[config.mk]
export PLATFORM = ihp-sg13g2
export DESIGN_NAME = lot_checker_param_flat
export DESIGN_NICKNAME = d
export VERILOG_FILES = /design/src/rtl/lot_pkg.sv /design/src/rtl/lot_checker_param_if.sv /design/src/rtl/lot_grade.sv /design/src/rtl/lot_checker_param.sv /design/src/flat_wrapper.sv
export SDC_FILE = /design/constraint.sdc
export NUM_CORES = 1
export LEC_CHECK = 0
export BUFFER_PORTS_ARGS = -buffer_cell sg13g2_buf_4
export CAP_MARGIN = 20
export CORE_AREA = 18 18 136 139
export DETAILED_ROUTE_END_ITERATION = 7
export DIE_AREA = 0 0 154 157
export PLACE_DENSITY = 0.69
export SLEW_MARGIN = 20
export SYNTH_ARGS = -nofsm -noshare
export SYNTH_HDL_FRONTEND = slang
export SYNTH_SLANG_ARGS = --single-unit
[constraint.sdc]
create_clock -name clk -period 2.45 [get_ports clk]
set_input_delay 0 -clock clk [delete_from_list [all_inputs] [get_ports clk]]
set_output_delay 0 -clock clk [all_outputs]
set_load 0.02 [all_outputs]
[src/rtl/lot_pkg.sv]
// Shared constants for the lottery checker: FSM state codes, prize codes and
// the largest legal BCD digit.
package lot_pkg;

  localparam logic [2:0] ST_IDLE      = 3'd0;
  localparam logic [2:0] ST_LOAD_DRAW = 3'd1;
  localparam logic [2:0] ST_ENTRY     = 3'd2;
  localparam logic [2:0] ST_CHECK     = 3'd3;
  localparam logic [2:0] ST_RESULT    = 3'd4;

  localparam logic [1:0] PRIZE_NONE   = 2'd0;
  localparam logic [1:0] PRIZE_TOP    = 2'd1;
  localparam logic [1:0] PRIZE_SECOND = 2'd2;

  localparam int unsigned BCD_MAX = 9;

endpackage

[src/rtl/lot_checker_param_if.sv]
// Front-end / display side bundle of the lottery checker; clk and reset stay
// outside as plain ports.
interface lot_checker_param_if #(
  parameter int unsigned N_DIGITS  = 5,
  parameter int unsigned DIGIT_W   = 4,
  parameter int unsigned N_PLAYERS = 2,
  parameter int unsigned CNT_W     = 4
);
  localparam int unsigned CW = $clog2(N_DIGITS + 1);
  localparam int unsigned PW = (N_PLAYERS > 1) ? $clog2(N_PLAYERS) : 1;

  logic [DIGIT_W-1:0]          num;
  logic                        insere;
  logic                        draw_load;
  logic                        fim;
  logic                        fim_jogo;
  logic [2:0]                  state;
  logic [CW-1:0]               dig_cnt;
  logic [PW-1:0]               player;
  logic [N_DIGITS*DIGIT_W-1:0] ticket;
  logic [1:0]                  prize;
  logic                        prize_valid;
  logic                        err;
  logic                        draw_valid;
  logic [N_PLAYERS*CNT_W-1:0]  wins;

  modport master (
    output num, insere, draw_load, fim, fim_jogo,
    input  state, dig_cnt, player, ticket, prize, prize_valid, err,
           draw_valid, wins
  );

  modport slave (
    input  num, insere, draw_load, fim, fim_jogo,
    output state, dig_cnt, player, ticket, prize, prize_valid, err,
           draw_valid, wins
  );

endinterface

[src/rtl/lot_grade.sv]
// Combinational ticket grader: longest run of positional matches over all
// but the last digit, the last-digit match, and the resulting prize code.
module lot_grade
  import lot_pkg::*;
#(
  parameter int unsigned N_DIGITS = 5,
  parameter int unsigned DIGIT_W  = 4,
  parameter int unsigned RUN_HI   = 3,
  parameter int unsigned RUN_LO   = 2,
  localparam int unsigned TW      = N_DIGITS * DIGIT_W,
  localparam int unsigned CW      = $clog2(N_DIGITS + 1)
) (
  input  logic [TW-1:0] ticket,
  input  logic [TW-1:0] draw,
  output logic [CW-1:0] run,
  output logic          last,
  output logic [1:0]    prize
);

  int unsigned cur;
  int unsigned best;

  // Position 0 is the first digit entered, which sits in the MS slot.
  always_comb begin
    cur  = 0;
    best = 0;
    for (int unsigned i = 0; i < N_DIGITS - 1; i++) begin
      if (ticket[(N_DIGITS-1-i)*DIGIT_W +: DIGIT_W] ==
          draw[(N_DIGITS-1-i)*DIGIT_W +: DIGIT_W]) begin
        cur = cur + 1;
      end else begin
        cur = 0;
      end
      if (cur > best) best = cur;
    end
    run  = CW'(best);
    last = (ticket[DIGIT_W-1:0] == draw[DIGIT_W-1:0]);
    if (best >= RUN_HI) begin
      prize = PRIZE_TOP;
    end else if (best >= RUN_LO && last) begin
      prize = PRIZE_SECOND;
    end else begin
      prize = PRIZE_NONE;
    end
  end

endmodule

[src/rtl/lot_checker_param.sv]
// Parametrised lottery checker: loads a draw, captures BCD tickets, grades
// them and keeps a saturating win counter per rotating player.
module lot_checker_param
  import lot_pkg::*;
#(
  parameter int unsigned N_DIGITS  = 5,
  parameter int unsigned DIGIT_W   = 4,
  parameter int unsigned N_PLAYERS = 2,
  parameter int unsigned RUN_HI    = 3,
  parameter int unsigned RUN_LO    = 2,
  parameter int unsigned CNT_W     = 4
) (
  input  logic              clk,
  input  logic              reset,
  lot_checker_param_if.slave bus
);

  localparam int unsigned TW = N_DIGITS * DIGIT_W;
  localparam int unsigned CW = $clog2(N_DIGITS + 1);
  localparam int unsigned PW = (N_PLAYERS > 1) ? $clog2(N_PLAYERS) : 1;
  localparam logic [CW-1:0]      FULL      = CW'(N_DIGITS);
  localparam logic [DIGIT_W-1:0] DIGIT_MAX = DIGIT_W'(BCD_MAX);

  logic [2:0]       state_q, state_d;
  logic [CW-1:0]    dig_cnt_q, dig_cnt_d;
  logic [PW-1:0]    player_q, player_d;
  logic [TW-1:0]    ticket_q, ticket_d;
  logic [TW-1:0]    draw_q, draw_d;
  logic [1:0]       prize_q, prize_d;
  logic             prize_valid_q, prize_valid_d;
  logic             err_q, err_d;
  logic             draw_valid_q, draw_valid_d;
  logic [CNT_W-1:0] wins_q [N_PLAYERS];
  logic [CNT_W-1:0] wins_d [N_PLAYERS];

  logic [CW-1:0] grade_run;
  logic          grade_last;
  logic [1:0]    grade_prize;
  logic          grade_win;

  logic          digit_ok;
  logic          cap_ok;
  logic [TW-1:0] fresh;
  logic [TW-1:0] ticket_sh;
  logic [TW-1:0] draw_sh;
  logic [N_PLAYERS*CNT_W-1:0] wins_flat;

  lot_grade #(
    .N_DIGITS (N_DIGITS),
    .DIGIT_W  (DIGIT_W),
    .RUN_HI   (RUN_HI),
    .RUN_LO   (RUN_LO)
  ) u_grade (
    .ticket (ticket_q),
    .draw   (draw_q),
    .run    (grade_run),
    .last   (grade_last),
    .prize  (grade_prize)
  );

  assign grade_win = (int'(grade_run) >= int'(RUN_HI)) ||
                     ((int'(grade_run) >= int'(RUN_LO)) && grade_last);

  assign digit_ok  = (bus.num <= DIGIT_MAX);
  assign cap_ok    = digit_ok && (dig_cnt_q < FULL);
  assign fresh     = {{(TW-DIGIT_W){1'b0}}, bus.num};
  assign ticket_sh = {ticket_q[TW-DIGIT_W-1:0], bus.num};
  assign draw_sh   = {draw_q[TW-DIGIT_W-1:0], bus.num};

  always_comb begin
    state_d       = state_q;
    dig_cnt_d     = dig_cnt_q;
    player_d      = player_q;
    ticket_d      = ticket_q;
    draw_d        = draw_q;
    prize_d       = prize_q;
    prize_valid_d = 1'b0;
    err_d         = err_q;
    draw_valid_d  = draw_valid_q;
    wins_d        = wins_q;

    case (state_q)
      ST_IDLE: begin
        // The first digit of a draw or ticket is taken on the same edge that
        // leaves IDLE, so the register starts from a cleared value.
        if (bus.draw_load) begin
          state_d      = ST_LOAD_DRAW;
          draw_valid_d = 1'b0;
          err_d        = !digit_ok;
          draw_d       = digit_ok ? fresh : '0;
          dig_cnt_d    = digit_ok ? CW'(1) : '0;
        end else if (bus.insere) begin
          if (draw_valid_q) begin
            state_d   = ST_ENTRY;
            err_d     = !digit_ok;
            ticket_d  = digit_ok ? fresh : '0;
            dig_cnt_d = digit_ok ? CW'(1) : '0;
          end else begin
            err_d = 1'b1;
          end
        end
      end

      ST_LOAD_DRAW: begin
        if (bus.fim) begin
          state_d   = ST_IDLE;
          dig_cnt_d = '0;
          if (dig_cnt_q == FULL) begin
            draw_valid_d = 1'b1;
          end else begin
            draw_valid_d = 1'b0;
            err_d        = 1'b1;
          end
        end else if (bus.draw_load) begin
          if (cap_ok) begin
            draw_d    = draw_sh;
            dig_cnt_d = dig_cnt_q + CW'(1);
          end else begin
            err_d = 1'b1;
          end
        end
      end

      ST_ENTRY: begin
        if (bus.fim) begin
          if (dig_cnt_q == FULL) begin
            state_d = ST_CHECK;
          end else begin
            state_d   = ST_IDLE;
            err_d     = 1'b1;
            ticket_d  = '0;
            dig_cnt_d = '0;
          end
        end else if (bus.insere) begin
          if (cap_ok) begin
            ticket_d  = ticket_sh;
            dig_cnt_d = dig_cnt_q + CW'(1);
          end else begin
            err_d = 1'b1;
          end
        end
      end

      ST_CHECK: begin
        state_d       = ST_RESULT;
        prize_d       = grade_prize;
        prize_valid_d = 1'b1;
        if (grade_win && (wins_q[player_q] != '1)) begin
          wins_d[player_q] = wins_q[player_q] + CNT_W'(1);
        end
      end

      ST_RESULT: begin
        if (bus.fim_jogo) begin
          state_d   = ST_IDLE;
          dig_cnt_d = '0;
          if (player_q == PW'(N_PLAYERS - 1)) begin
            player_d = '0;
          end else begin
            player_d = player_q + PW'(1);
          end
        end
      end

      default: state_d = ST_IDLE;
    endcase
  end

  always_ff @(posedge clk) begin
    if (reset) begin
      state_q       <= ST_IDLE;
      dig_cnt_q     <= '0;
      player_q      <= '0;
      ticket_q      <= '0;
      draw_q        <= '0;
      prize_q       <= PRIZE_NONE;
      prize_valid_q <= 1'b0;
      err_q         <= 1'b0;
      draw_valid_q  <= 1'b0;
      wins_q        <= '{default: '0};
    end else begin
      state_q       <= state_d;
      dig_cnt_q     <= dig_cnt_d;
      player_q      <= player_d;
      ticket_q      <= ticket_d;
      draw_q        <= draw_d;
      prize_q       <= prize_d;
      prize_valid_q <= prize_valid_d;
      err_q         <= err_d;
      draw_valid_q  <= draw_valid_d;
      wins_q        <= wins_d;
    end
  end

  always_comb begin
    wins_flat = '0;
    for (int unsigned p = 0; p < N_PLAYERS; p++) begin
      wins_flat[p*CNT_W +: CNT_W] = wins_q[p];
    end
  end

  assign bus.state       = state_q;
  assign bus.dig_cnt     = dig_cnt_q;
  assign bus.player      = player_q;
  assign bus.ticket      = ticket_q;
  assign bus.prize       = prize_q;
  assign bus.prize_valid = prize_valid_q;
  assign bus.err         = err_q;
  assign bus.draw_valid  = draw_valid_q;
  assign bus.wins        = wins_flat;

endmodule

[src/flat_wrapper.sv]
// flat-port wrapper written by rule: the top's interface ports become plain ports
module lot_checker_param_flat import lot_pkg::*;
#(
  parameter int unsigned N_DIGITS  = 5,
  parameter int unsigned DIGIT_W   = 4,
  parameter int unsigned N_PLAYERS = 2,
  parameter int unsigned RUN_HI    = 3,
  parameter int unsigned RUN_LO    = 2,
  parameter int unsigned CNT_W     = 4
)
  (clk, reset, bus_num, bus_insere, bus_draw_load, bus_fim, bus_fim_jogo, bus_state, bus_dig_cnt, bus_player, bus_ticket, bus_prize, bus_prize_valid, bus_err, bus_draw_valid, bus_wins);
  lot_checker_param_if #(.N_DIGITS(N_DIGITS), .DIGIT_W(DIGIT_W), .N_PLAYERS(N_PLAYERS), .CNT_W(CNT_W)) bus_i ();
  input  logic clk;
  input  logic reset;
  input wire logic [$bits(bus_i.num)-1:0] bus_num;
  input wire logic [$bits(bus_i.insere)-1:0] bus_insere;
  input wire logic [$bits(bus_i.draw_load)-1:0] bus_draw_load;
  input wire logic [$bits(bus_i.fim)-1:0] bus_fim;
  input wire logic [$bits(bus_i.fim_jogo)-1:0] bus_fim_jogo;
  output wire logic [$bits(bus_i.state)-1:0] bus_state;
  output wire logic [$bits(bus_i.dig_cnt)-1:0] bus_dig_cnt;
  output wire logic [$bits(bus_i.player)-1:0] bus_player;
  output wire logic [$bits(bus_i.ticket)-1:0] bus_ticket;
  output wire logic [$bits(bus_i.prize)-1:0] bus_prize;
  output wire logic [$bits(bus_i.prize_valid)-1:0] bus_prize_valid;
  output wire logic [$bits(bus_i.err)-1:0] bus_err;
  output wire logic [$bits(bus_i.draw_valid)-1:0] bus_draw_valid;
  output wire logic [$bits(bus_i.wins)-1:0] bus_wins;
  assign bus_i.num = bus_num;
  assign bus_i.insere = bus_insere;
  assign bus_i.draw_load = bus_draw_load;
  assign bus_i.fim = bus_fim;
  assign bus_i.fim_jogo = bus_fim_jogo;
  assign bus_state = bus_i.state;
  assign bus_dig_cnt = bus_i.dig_cnt;
  assign bus_player = bus_i.player;
  assign bus_ticket = bus_i.ticket;
  assign bus_prize = bus_i.prize;
  assign bus_prize_valid = bus_i.prize_valid;
  assign bus_err = bus_i.err;
  assign bus_draw_valid = bus_i.draw_valid;
  assign bus_wins = bus_i.wins;
  lot_checker_param #(.N_DIGITS(N_DIGITS), .DIGIT_W(DIGIT_W), .N_PLAYERS(N_PLAYERS), .RUN_HI(RUN_HI), .RUN_LO(RUN_LO), .CNT_W(CNT_W)) u_core (.clk(clk), .reset(reset), .bus(bus_i));
endmodule
==> results of run 1 <==
-- worst max-delay path by stage --
stage	startpoint	to	slack (ns)	depth (start not counted)
after floorplan	u_core.bus.ticket[13]	u_core.bus.wins[6]	1.15	7
after global routing	bus_num[1]	u_core.draw_q[1]	0.45	10
after global placement	u_core.bus.state[2]	u_core.bus.ticket[16]	0.82	9
final	bus_num[1]	u_core.draw_q[1]	0.55	10
after CTS	bus_num[1]	u_core.draw_q[1]	0.58	10
after detailed placement	u_core.bus.state[2]	u_core.bus.ticket[8]	0.73	9
-- layer usage --
layer,GRT usage,up-vias,share of wire
Metal1,-,1643,-
Metal2,0.186,1338,0.53
Metal3,0.110,50,0.44
Metal4,0.000972,0,0.027
Metal5,0,-,0
-- worst max-delay path, delay by kind of cell --
kind	cells	cell delay, ns
compound gates	2	0.42
buf+inv	4	1.04
simple gates	4	0.64
-- kinds of logic (layout without fill, tap and decap cells) --
group	Yosys count	in the layout	synth area share
simple gates	179	179	0.266
compound gates	93	93	0.144
flops	60	60	0.482
buf+inv	37	120	0.0542
xor+xnor	22	22	0.0524
other cells	1	60	0.00119
-- area by class of cell --
class	instances	area [µm²]
clock inverters	4	21.8
tie cells	60	435
multi-input cells	294	2820
repair buffers	87	1070
flip-flops and latches	60	2940
inverters	12	65.3
clock buffers	17	392
fillers	802	6040
-- where the power goes --
part	switching, mW	internal, mW	total (mW)
sequential	0.0199	1.36	1.38
clock	0.282	0.496	0.778
combinational	0.210	0.117	0.326
-- registers in the layout, indices dropped and copies added, names as in the netlist --
signal                  flops
u_core.bus.state            3
u_core.bus.ticket          20
u_core.bus.player           1
u_core.bus.draw_valid       1
u_core.draw_q              20
u_core.bus.wins             8
u_core.bus.prize            2
u_core.bus.err              1
u_core.bus.prize_valid      1
u_core.bus.dig_cnt          3
-- per-stage QoR --
stage | power, mW | setup WS (ns)
6_report | 2.49 | 0.547
4_1_cts | 2.50 | 0.580
3_5_place_dp | 1.71 | 0.730
5_1_grt | 2.59 | 0.446
3_3_place_gp | 1.70 | 0.822
2_1_floorplan | 1.61 | 1.15
-- layout by cell type, fill, tap and decap left out --
cell type	netlist	final
a21o_1	4	4
a21oi_1	62	62
a221oi_1	3	3
a22oi_1	2	2
and2_1	8	8
and3_1	4	4
and4_1	2	2
buf_1	12	29
buf_4	3	50
buf_8	3	16
dfrbpq_1	60	60
dlygate4sd3_1	0	9
inv_1	12	16
nand2_1	53	53
nand2b_1	4	4
nand3_1	50	50
nand3b_1	4	4
nand4_1	9	9
nor2_1	16	16
nor2_2	1	1
nor2b_1	2	2
nor3_1	8	8
nor3_2	1	1
nor4_1	2	2
nor4_2	1	1
o21ai_1	22	22
or2_1	5	5
or2_2	1	1
or3_1	3	3
or3_2	4	4
or4_1	1	1
tiehi	1	60
xnor2_1	20	20
xor2_1	2	2
==> qor.yml, run 1 <==
dr.pass1.iters: 4
report.final.slew_viol_count: 0
synth_common_cells: "62 x a21oi_1, 60 x dfrbpq_1, 53 x nand2_1"
critPathSlowestCell: "dlygate4sd3_1"
place_congestion: 0.481
p_per_area_nw_per_um2: 321
violations: "max-fanout violations"
grt_usage: 0.0716
insertion_delay_ns: 0.33
tapCellCount: 0
static-leakage-power_nw: 412
r2r-start: "u_core.bus.dig_cnt[0]"
hpwl_um: 9310
synth.most_common_cell: "a21oi_1"
synthTopCellsByArea: "dfrbpq_1 48%, a21oi_1 9.2%, nand3_1 7.4%"
wirelength_um: 12000
grt_pass1_vias: 3088
drive_gt1_frac: 0.139
dieArea_um2: 24200
chipWidth_um: 154
peakVddDrop_mv: 3.38
clock.fmax_mhz: 525
ctsHoldBuffers: 9
reg2reg_depth: 8
r2r_end: "u_core.draw_q[1]"
start_util: 0.442
metal3_length_um: 5290
wl_metal4_um: 324
stdcell_count: 534
postLayoutCellArea_um2: 7740
io_pins: 50
cp_data_required_time_ns: 2.65
yosysSeqAreaShare: 0.482
cts_resized: 0
core_area_um2: 13800
antenna_found_initial: 0
drv_cap: 0
relSlewSlack: 0.831
die_h_um: 157
final.period_utilization: 0.777
path_clk_slew_ns: 0.03
crit_arrival_ns: 2.11
tns_ns: 0
cp_cell_sequence: "dlygate4sd3_1 > buf_4 > o21ai_1 > nand3_1 > nand2_1 > and3_1 > buf_1 > nand3_1 > dlygate4sd3_1 > a21oi_1"
numClockSinks: 60
post_cts.repair.setup_buffers: 0
area_growth_pct: 27.0
grt_max_degree: 17
min_from: "bus_insere"
grt_first_pass_wirelength_um: 19600
hold_path_class: "input port to flop"
start_kind: "input port"
dp_cells: 504
cp-end-kind: "flop"
synth_ff_type: "dfrbpq_1"
path_class: "input port to flop"
postRouteAntennaNets: 0
rows: 31
clock-root-buffer: "buf_4"
insertedDiodeCount: 0
finish.utilization: 0.562
clock_path_buffers: 2
placed_area_um2: 7180
vias: 3031
max_stage_delay_ns: 0.39
cp_max_fo: 8
finalClockSkew_ns: 0.00268
hold_path_end: "u_core.bus.ticket[0]"
nets: 542
r2r_slack_ns: 0.66
worst_slew_pin_slew_ns: 0.425
port_buffers: 49
status: "complete, but fails checks"
netlist_instances: 392
holdPathStages: 4
yosysWarnings: 1
post-route-drc-count: 0
via_per_inst: 5.68
rsz0062_at_grt: "no"
netlist-cell-type-count: 34
cts_tree: "built"
whs_ns: 0.0825
numCtsBuffers: 17
overflow: 0
drv_fanout: 1
yosysTopAreaCell: "dfrbpq_1"
clock_tree.htree_level_count: 4
wl_metal2_um: 6410
avgSynthCellArea_um2: 15.5
synth_area_um2: 6090
routedWlPerCell_um: 22.5
hold_viol: 0
layout_min_cycle_time_ns: 1.90
synth_top_cell_area_share: 0.482
first_iter_violations: 193
setup_viol_count_final: 0
ys_ff_latch: 60
Power figures use the tool's default switching activity.
==> inputs of run 2 (changes only) <==
clock period = 2 ns   (was 2.45 ns; I/O delays follow)
==> run 2 against run 1 <==
The run still ends with max-fanout violations unresolved. Die area did not move. Non-clock buffer count grew 5. Clock power grew 23%. Global-route usage increased by 0.29 points. Critical path type is now flop to flop.
==> qor.yml, run 2 (synthesized netlist as in run 1, its figures left out) <==
grt_first_pass_wirelength_um: 20300  # +3.8%
fin_ws_ns: 0.197  # -0.350 ns
cp_cell_sequence: "nor4_1 > nand2_1 > o21ai_1 > a21o_2 > buf_2 > nand3_1 > dlygate4sd3_1 > a21oi_1"
final.period_utilization: 0.901
core_area_um2: 13800  # unchanged
tapCellCount: 0  # unchanged
final_common_cell: "a21oi_1"
routedWlPerCell_um: 23.0  # +2.1%
grt_usage: 0.0745  # +0.00291
vias: 3104  # +2.4%
hpwl_um: 9670  # +3.8%
via_per_inst: 5.76  # +1.5%
cp-end-kind: "flop"
r2r_slack_ns: 0.20  # -0.46 ns
hold_path_end: "u_core.bus.state[1]"
grt_max_degree: 17  # unchanged
chipWidth_um: 154  # unchanged
crit_family: "simple AND/OR/NAND/NOR gates"
post-route-drc-count: 0  # unchanged
critPathSlowestCell: "dlygate4sd3_1"
place_congestion: 0.474  # -1.4%
drv_fanout: 1  # unchanged
path_class: "flop to flop"
multiInputGateArea_um2: 2820  # about the same
tns_ns: 0  # unchanged
numCtsBuffers: 17  # unchanged
dr.pass1.iters: 4  # unchanged
wirelength_um: 12400  # +3.0%
antenna_found_initial: 0  # unchanged
overflow: 0  # unchanged
io_pins: 50  # unchanged
setup_viol_count_final: 0  # unchanged
clock-root-buffer: "buf_4"
cts_tree: "built"
r2r-start: "u_core.bus.state[1]"
clock_path_buffers: 2  # unchanged
numClockSinks: 60  # unchanged
start_util: 0.442  # unchanged
port_buffers: 49  # unchanged
status: "complete, but fails checks"
area_growth_pct: 27.7
max_stage_delay_ns: 0.39  # about the same
insertedDiodeCount: 0  # unchanged
p_per_area_nw_per_um2: 392  # +22%
grt_pass1_vias: 3252  # +5.3%
rsz0062_at_grt: "no"
peakVddDrop_mv: 5.35  # +58%
die_h_um: 157  # unchanged
path_clk_slew_ns: 0.03  # about the same
whs_ns: 0.0303  # -0.0522 ns
start_kind: "flop"
insertion_delay_ns: 0.33  # about the same
clock_tree.htree_level_count: 4  # unchanged
postRouteAntennaNets: 0  # unchanged
hold_path_class: "input port to flop"
dieArea_um2: 24200  # unchanged
violations: "max-fanout violations"
worst_slew_pin_slew_ns: 0.426  # +0.00195 ns
crit_arrival_ns: 2.00  # -0.11 ns
finalClockSkew_ns: 0.00273  # +0.0000514 ns
post-place-ws_ns: 0.393  # -0.337 ns
drv_cap: 0  # unchanged
clock.fmax_mhz: 555
final_cell_mix: "62 x a21oi_1, 60 x dfrbpq_1, 60 x tiehi"
regArea_um2: 2940  # unchanged
hold_viol: 0  # unchanged
static-leakage-power_nw: 413  # +0.19%
crit_buf_inv: 2  # -2
min_from: "bus_draw_load"
r2r_end: "u_core.bus.ticket[1]"
report.final.slew_viol_count: 0  # unchanged
holdPathStages: 4  # unchanged
relSlewSlack: 0.830  # about the same
rows: 31  # unchanged
nets: 547  # +0.92%
cp_data_required_time_ns: 2.20  # -0.45 ns
layout_min_cycle_time_ns: 1.80
cp_max_fo: 8  # unchanged
fillerInstances: 777  # -3.1%
drive_gt1_frac: 0.145  # +0.00614
first_iter_violations: 243  # +26%
reg2reg_depth: 8  # unchanged
-- run 2: changes by cell type in the layout (fill, tap and decap cells not counted) --
cell	before	now
buf_1	29	32
buf_2	0	2
a21o_1	4	3
a21o_2	0	1
inv_1	16	15
inv_2	0	1
-- run 2: per-layer routing --
| layer | wire length (µm) | GRT usage | part of all wire | up-vias |
|---|---|---|---|---|
| Metal3 | 5400 | 0.112 | 0.44 | 58 |
| Metal1 | - | - | - | 1645 |
| Metal5 | 0 | 0 | 0 | - |
| Metal2 | 6670 | 0.197 | 0.54 | 1401 |
| Metal4 | 315 | 0.000972 | 0.025 | 0 |
-- run 2: worst max path at each step --
stage / from / to / slack (ns) / depth (start not counted)
after floorplan: u_core.bus.ticket[13] / u_core.bus.wins[6] / 0.70 / 7
after global placement: u_core.bus.state[2] / u_core.bus.ticket[3] / 0.40 / 8
after detailed placement: u_core.bus.state[2] / u_core.bus.ticket[4] / 0.39 / 8
after CTS: u_core.bus.state[2] / u_core.bus.ticket[1] / 0.08 / 9
after global routing: u_core.bus.state[1] / u_core.bus.ticket[1] / 0.04 / 8
final: u_core.bus.state[1] / u_core.bus.ticket[1] / 0.20 / 8
-- run 2: worst register-to-register path: stages, from the launching register on --
cell and delay, ns:
dfrbpq_1 0.24, nor4_1 0.37, nand2_1 0.12, o21ai_1 0.08, a21o_2 0.18, buf_2 0.13, nand3_1 0.09, dlygate4sd3_1 0.39
a21oi_1 0.08
-- run 2: final cells by class --
| cell class | instances | share of cell area |
|---|---|---|
| clock buffers | 17 | 0.0503 |
| clock inverters | 4 | 0.00280 |
| inverters | 12 | 0.00862 |
| multi-input cells | 294 | 0.362 |
| flip-flops and latches | 60 | 0.378 |
| tie cells | 60 | 0.0559 |
| repair buffers | 92 | 0.142 |
-- run 2: what timing repair did --
item                                   4_1_cts  5_1_grt
hold buffers                                 9        0
resized for setup                            0        3
setup endpoints to repair                    0        1
setup buffers                                0        1
endpoints found under the hold margin       17        0
-- run 2: power by group --
group	total (mW)	internal [mW]	switching, mW
sequential	1.70	1.67	0.0280
combinational	0.398	0.146	0.252
clock	0.957	0.607	0.350
total	3.05	2.42	0.630
-- run 2: metrics by stage --
step | cells | power [mW] | area [µm²] | utilization
after CTS | 538 | 3.07 | 7770 | 0.564
after global placement | 508 | 2.09 | 7210 | 0.523
after detailed placement | 508 | 2.09 | 7210 | 0.523
after global routing | 539 | 3.18 | 7780 | 0.565
final | 539 | 3.05 | 7780 | 0.565
after floorplan | 451 | 1.98 | 6520 | -
==> inputs of run 3 (changes only) <==
CORE_AREA = 18 18 138 141   (was 18 18 136 139)
DIE_AREA = 0 0 156 159   (was 0 0 154 157)
SYNTH_HIERARCHICAL = 1   (was default)
==> run 3 against run 2 <==
The flow still finishes with violations (max-fanout violations). Flip-flop and latch count stayed put. Final cell count is 0.19% higher. Register-to-register slack better by 0.08 ns. Clock power is 0.5% lower. Sequential power hardly changed. Area after synthesis is 4.4% higher. Fmax is 4.4% higher. Total power is 1.3% higher. First-iteration DRC count is 27% lower. Non-clock buffer count is 3 lower. Synthesized cell count is 1.0% higher. Clock skew hardly changed. Critical path type unchanged. Critical endpoint is now u_core/bus.wins[6]. Largest cell class is now multi-input gates. Highest routed layer unchanged.
==> qor.yml, run 3 <==
status: "complete, but fails checks"
violations: "max-fanout violations"
layout_min_cycle_time_ns: 1.73  # -0.0762 ns
crit_top_cell: "mux2_1"
cts_resized: 0  # unchanged
cts_tree: "built"
numClockSinks: 60  # unchanged
power_mw: 3.09  # +1.3%
postRouteAntennaNets: 0  # unchanged
start_kind: "flop"
hold_viol: 0  # unchanged
peakVddDrop_mv: 10.9  # +100%
hold_path_class: "input port to flop"
start_util: 0.440  # -0.00200
grt_usage: 0.0678  # -0.00671
relSlewSlack: 0.837  # +0.00708
insertion_delay_ns: 0.33  # about the same
dr.pass1.iters: 4  # unchanged
synth_common_cells: "60 x dfrbpq_1, 50 x a21oi_1, 46 x nand3_1"
place_congestion: 0.501  # +5.6%
crit_family: "simple AND/OR/NAND/NOR gates"
overflow: 0  # unchanged
grt_first_pass_wirelength_um: 19400  # -4.5%
netlist-cell-type-count: 37  # +8.8%
vias: 3030  # -2.4%
worst_slew_pin_slew_ns: 0.409  # -0.0178 ns
dieArea_um2: 24800  # +2.6%
synth.most_common_cell: "dfrbpq_1"
crit_arrival_ns: 1.94  # -0.06 ns
hpwl_um: 9100  # -5.9%
netlist_instances: 396  # +1.0%
final_cell_mix: "60 x dfrbpq_1, 60 x tiehi, 50 x buf_4, 50 x a21oi_1, 46 x nand3_1"
post-route-drc-count: 0  # unchanged
post_cts.repair.setup_buffers: 0  # unchanged
cell_internal_pwr_mw: 2.46  # +1.3%
synthTopCellsByArea: "dfrbpq_1 46%, a21oi_1 7.1%, nand3_1 6.6%"
tapCellCount: 0  # unchanged
cp-end-kind: "flop"
finish.utilization: 0.553  # -0.0119
critPathSlowestCell: "nor4_2"
synth_ff_type: "dfrbpq_1"
power_frac_seq: 0.552  # -0.004
first_iter_violations: 177  # -27%
yosysTopAreaCell: "dfrbpq_1"
tns_ns: 0  # unchanged
yosysWarnings: 5  # +4
synth_area_um2: 6360  # +4.4%
cp_data_required_time_ns: 2.21  # about the same
cp_cell_sequence: "xor2_1 > nor4_2 > nor2b_2 > xnor2_1 > mux2_1 > o21ai_1 > a221oi_1 > nand2_2 > mux2_1"
nets: 548  # +0.18%
final.period_utilization: 0.863  # -0.0381
avgSynthCellArea_um2: 16.1  # +3.4%
yosysSeqAreaShare: 0.462  # -0.0205
rsz0062_at_grt: "no"
max_stage_delay_ns: 0.26  # -0.13 ns
insertedDiodeCount: 0  # unchanged
numCtsBuffers: 17  # unchanged
ys_ff_latch: 60  # unchanged
clock.fmax_mhz: 579  # +4.4%
report.final.slew_viol_count: 0  # unchanged
die_h_um: 159  # +1.3%
wirelength_um: 11700  # -5.3%
chipWidth_um: 156  # +1.3%
crit_buf_inv: 0  # -2
area_growth_pct: 25.6
p_per_area_nw_per_um2: 387  # -1.4%
io_pins: 50  # unchanged
rows: 32  # +3.2%
port_buffers: 49  # unchanged
routedWlPerCell_um: 21.7  # -5.5%
path_clk_slew_ns: 0.03  # about the same
drv_fanout: 1  # unchanged
grt_max_degree: 17  # unchanged
whs_ns: 0.202  # +0.171 ns
grt_pass1_vias: 3147  # -3.2%
power_frac_comb: 0.140  # +0.010
p_switching_mw: 0.637  # +1.1%
synth_top_cell_area_share: 0.462  # -0.0205
setup_viol_count_final: 0  # unchanged
antenna_found_initial: 0  # unchanged
path_class: "flop to flop"
via_per_inst: 5.61  # -2.6%
p_sw_frac: 0.206  # -0.000482
drive_gt1_frac: 0.146  # +0.00158
drv_cap: 0  # unchanged
clock-root-buffer: "buf_4"
core_area_um2: 14500  # +4.9%
ctsHoldBuffers: 9  # unchanged
static-leakage-power_nw: 447  # +8.2%
finalClockSkew_ns: 0.00322  # +0.000487 ns
clkPwrFrac: 0.308  # -0.005
clock_tree.htree_level_count: 4  # unchanged
clock_path_buffers: 2  # unchanged
cp_max_fo: 5  # -3
## run 3: final cells by class
| type | count | area [µm²] |
|---|---|---|
| inverters | 9 | 49.0 |
| tie cells | 60 | 435 |
| repair buffers | 89 | 1090 |
| flip-flops and latches | 60 | 2940 |
| fillers | 820 | 6460 |
| clock inverters | 4 | 21.8 |
| clock buffers | 17 | 392 |
| multi-input cells | 301 | 3070 |
## run 3: through the flow
stage / instances / setup slack [ns] / cell area (µm²)
final: 540 / 0.273 / 7990
after global routing: 540 / 0.170 / 7990
after CTS: 540 / 0.274 / 7990
after detailed placement: 510 / 0.290 / 7430
after global placement: 510 / 0.343 / 7430
after floorplan: 455 / 0.433 / 6790
## run 3: worst paths after layout
path | from | to | slack [ns] | depth (start not counted)
hold reg to reg | u_core/draw_q[18] | u_core/draw_q[18] | 0.30 | 2
setup reg to reg | u_core/bus.ticket[10] | u_core/bus.wins[6] | 0.27 | 9
setup / recovery | u_core/bus.ticket[10] | u_core/bus.wins[6] | 0.27 | 9
hold / removal | reset | u_core/bus.dig_cnt[2] | 0.20 | 3
## run 3: routing by layer
metal,up-vias,GRT usage,wire length (µm)
Metal3,23,0.101,4910
Metal2,1354,0.178,6720
Metal1,1653,-,-
Metal4,0,0,116
Metal5,-,0,0
## run 3: cells by family after synthesis
| family | count (synthesis) | share of synthesized area |
|---|---|---|
| AO/OA/AOI/OAI | 84 | 0.130 |
| other | 1 | 0.00114 |
| XOR/XNOR | 25 | 0.0570 |
| multiplexers | 13 | 0.0371 |
| AND/OR/NAND/NOR | 179 | 0.258 |
| buffers and inverters | 34 | 0.0547 |
| flip-flops | 60 | 0.462 |
## run 3: worst reg2reg max path: cells and delay by family (launching register included)
family	cells	stage delay, ns
compound gates	2	0.30
xor+xnor	2	0.21
flops	1	0.21
mux	2	0.28
simple gates	3	0.60
## run 3: power groups by stage
stage	clock, mW	sequential [mW]	combinational, mW
CTS	0.972	1.71	0.430
detailed placement	0	1.72	0.417
global route	1.03	1.71	0.477
global placement	0	1.72	0.412
floorplan	0	1.73	0.317
finish	0.952	1.71	0.432
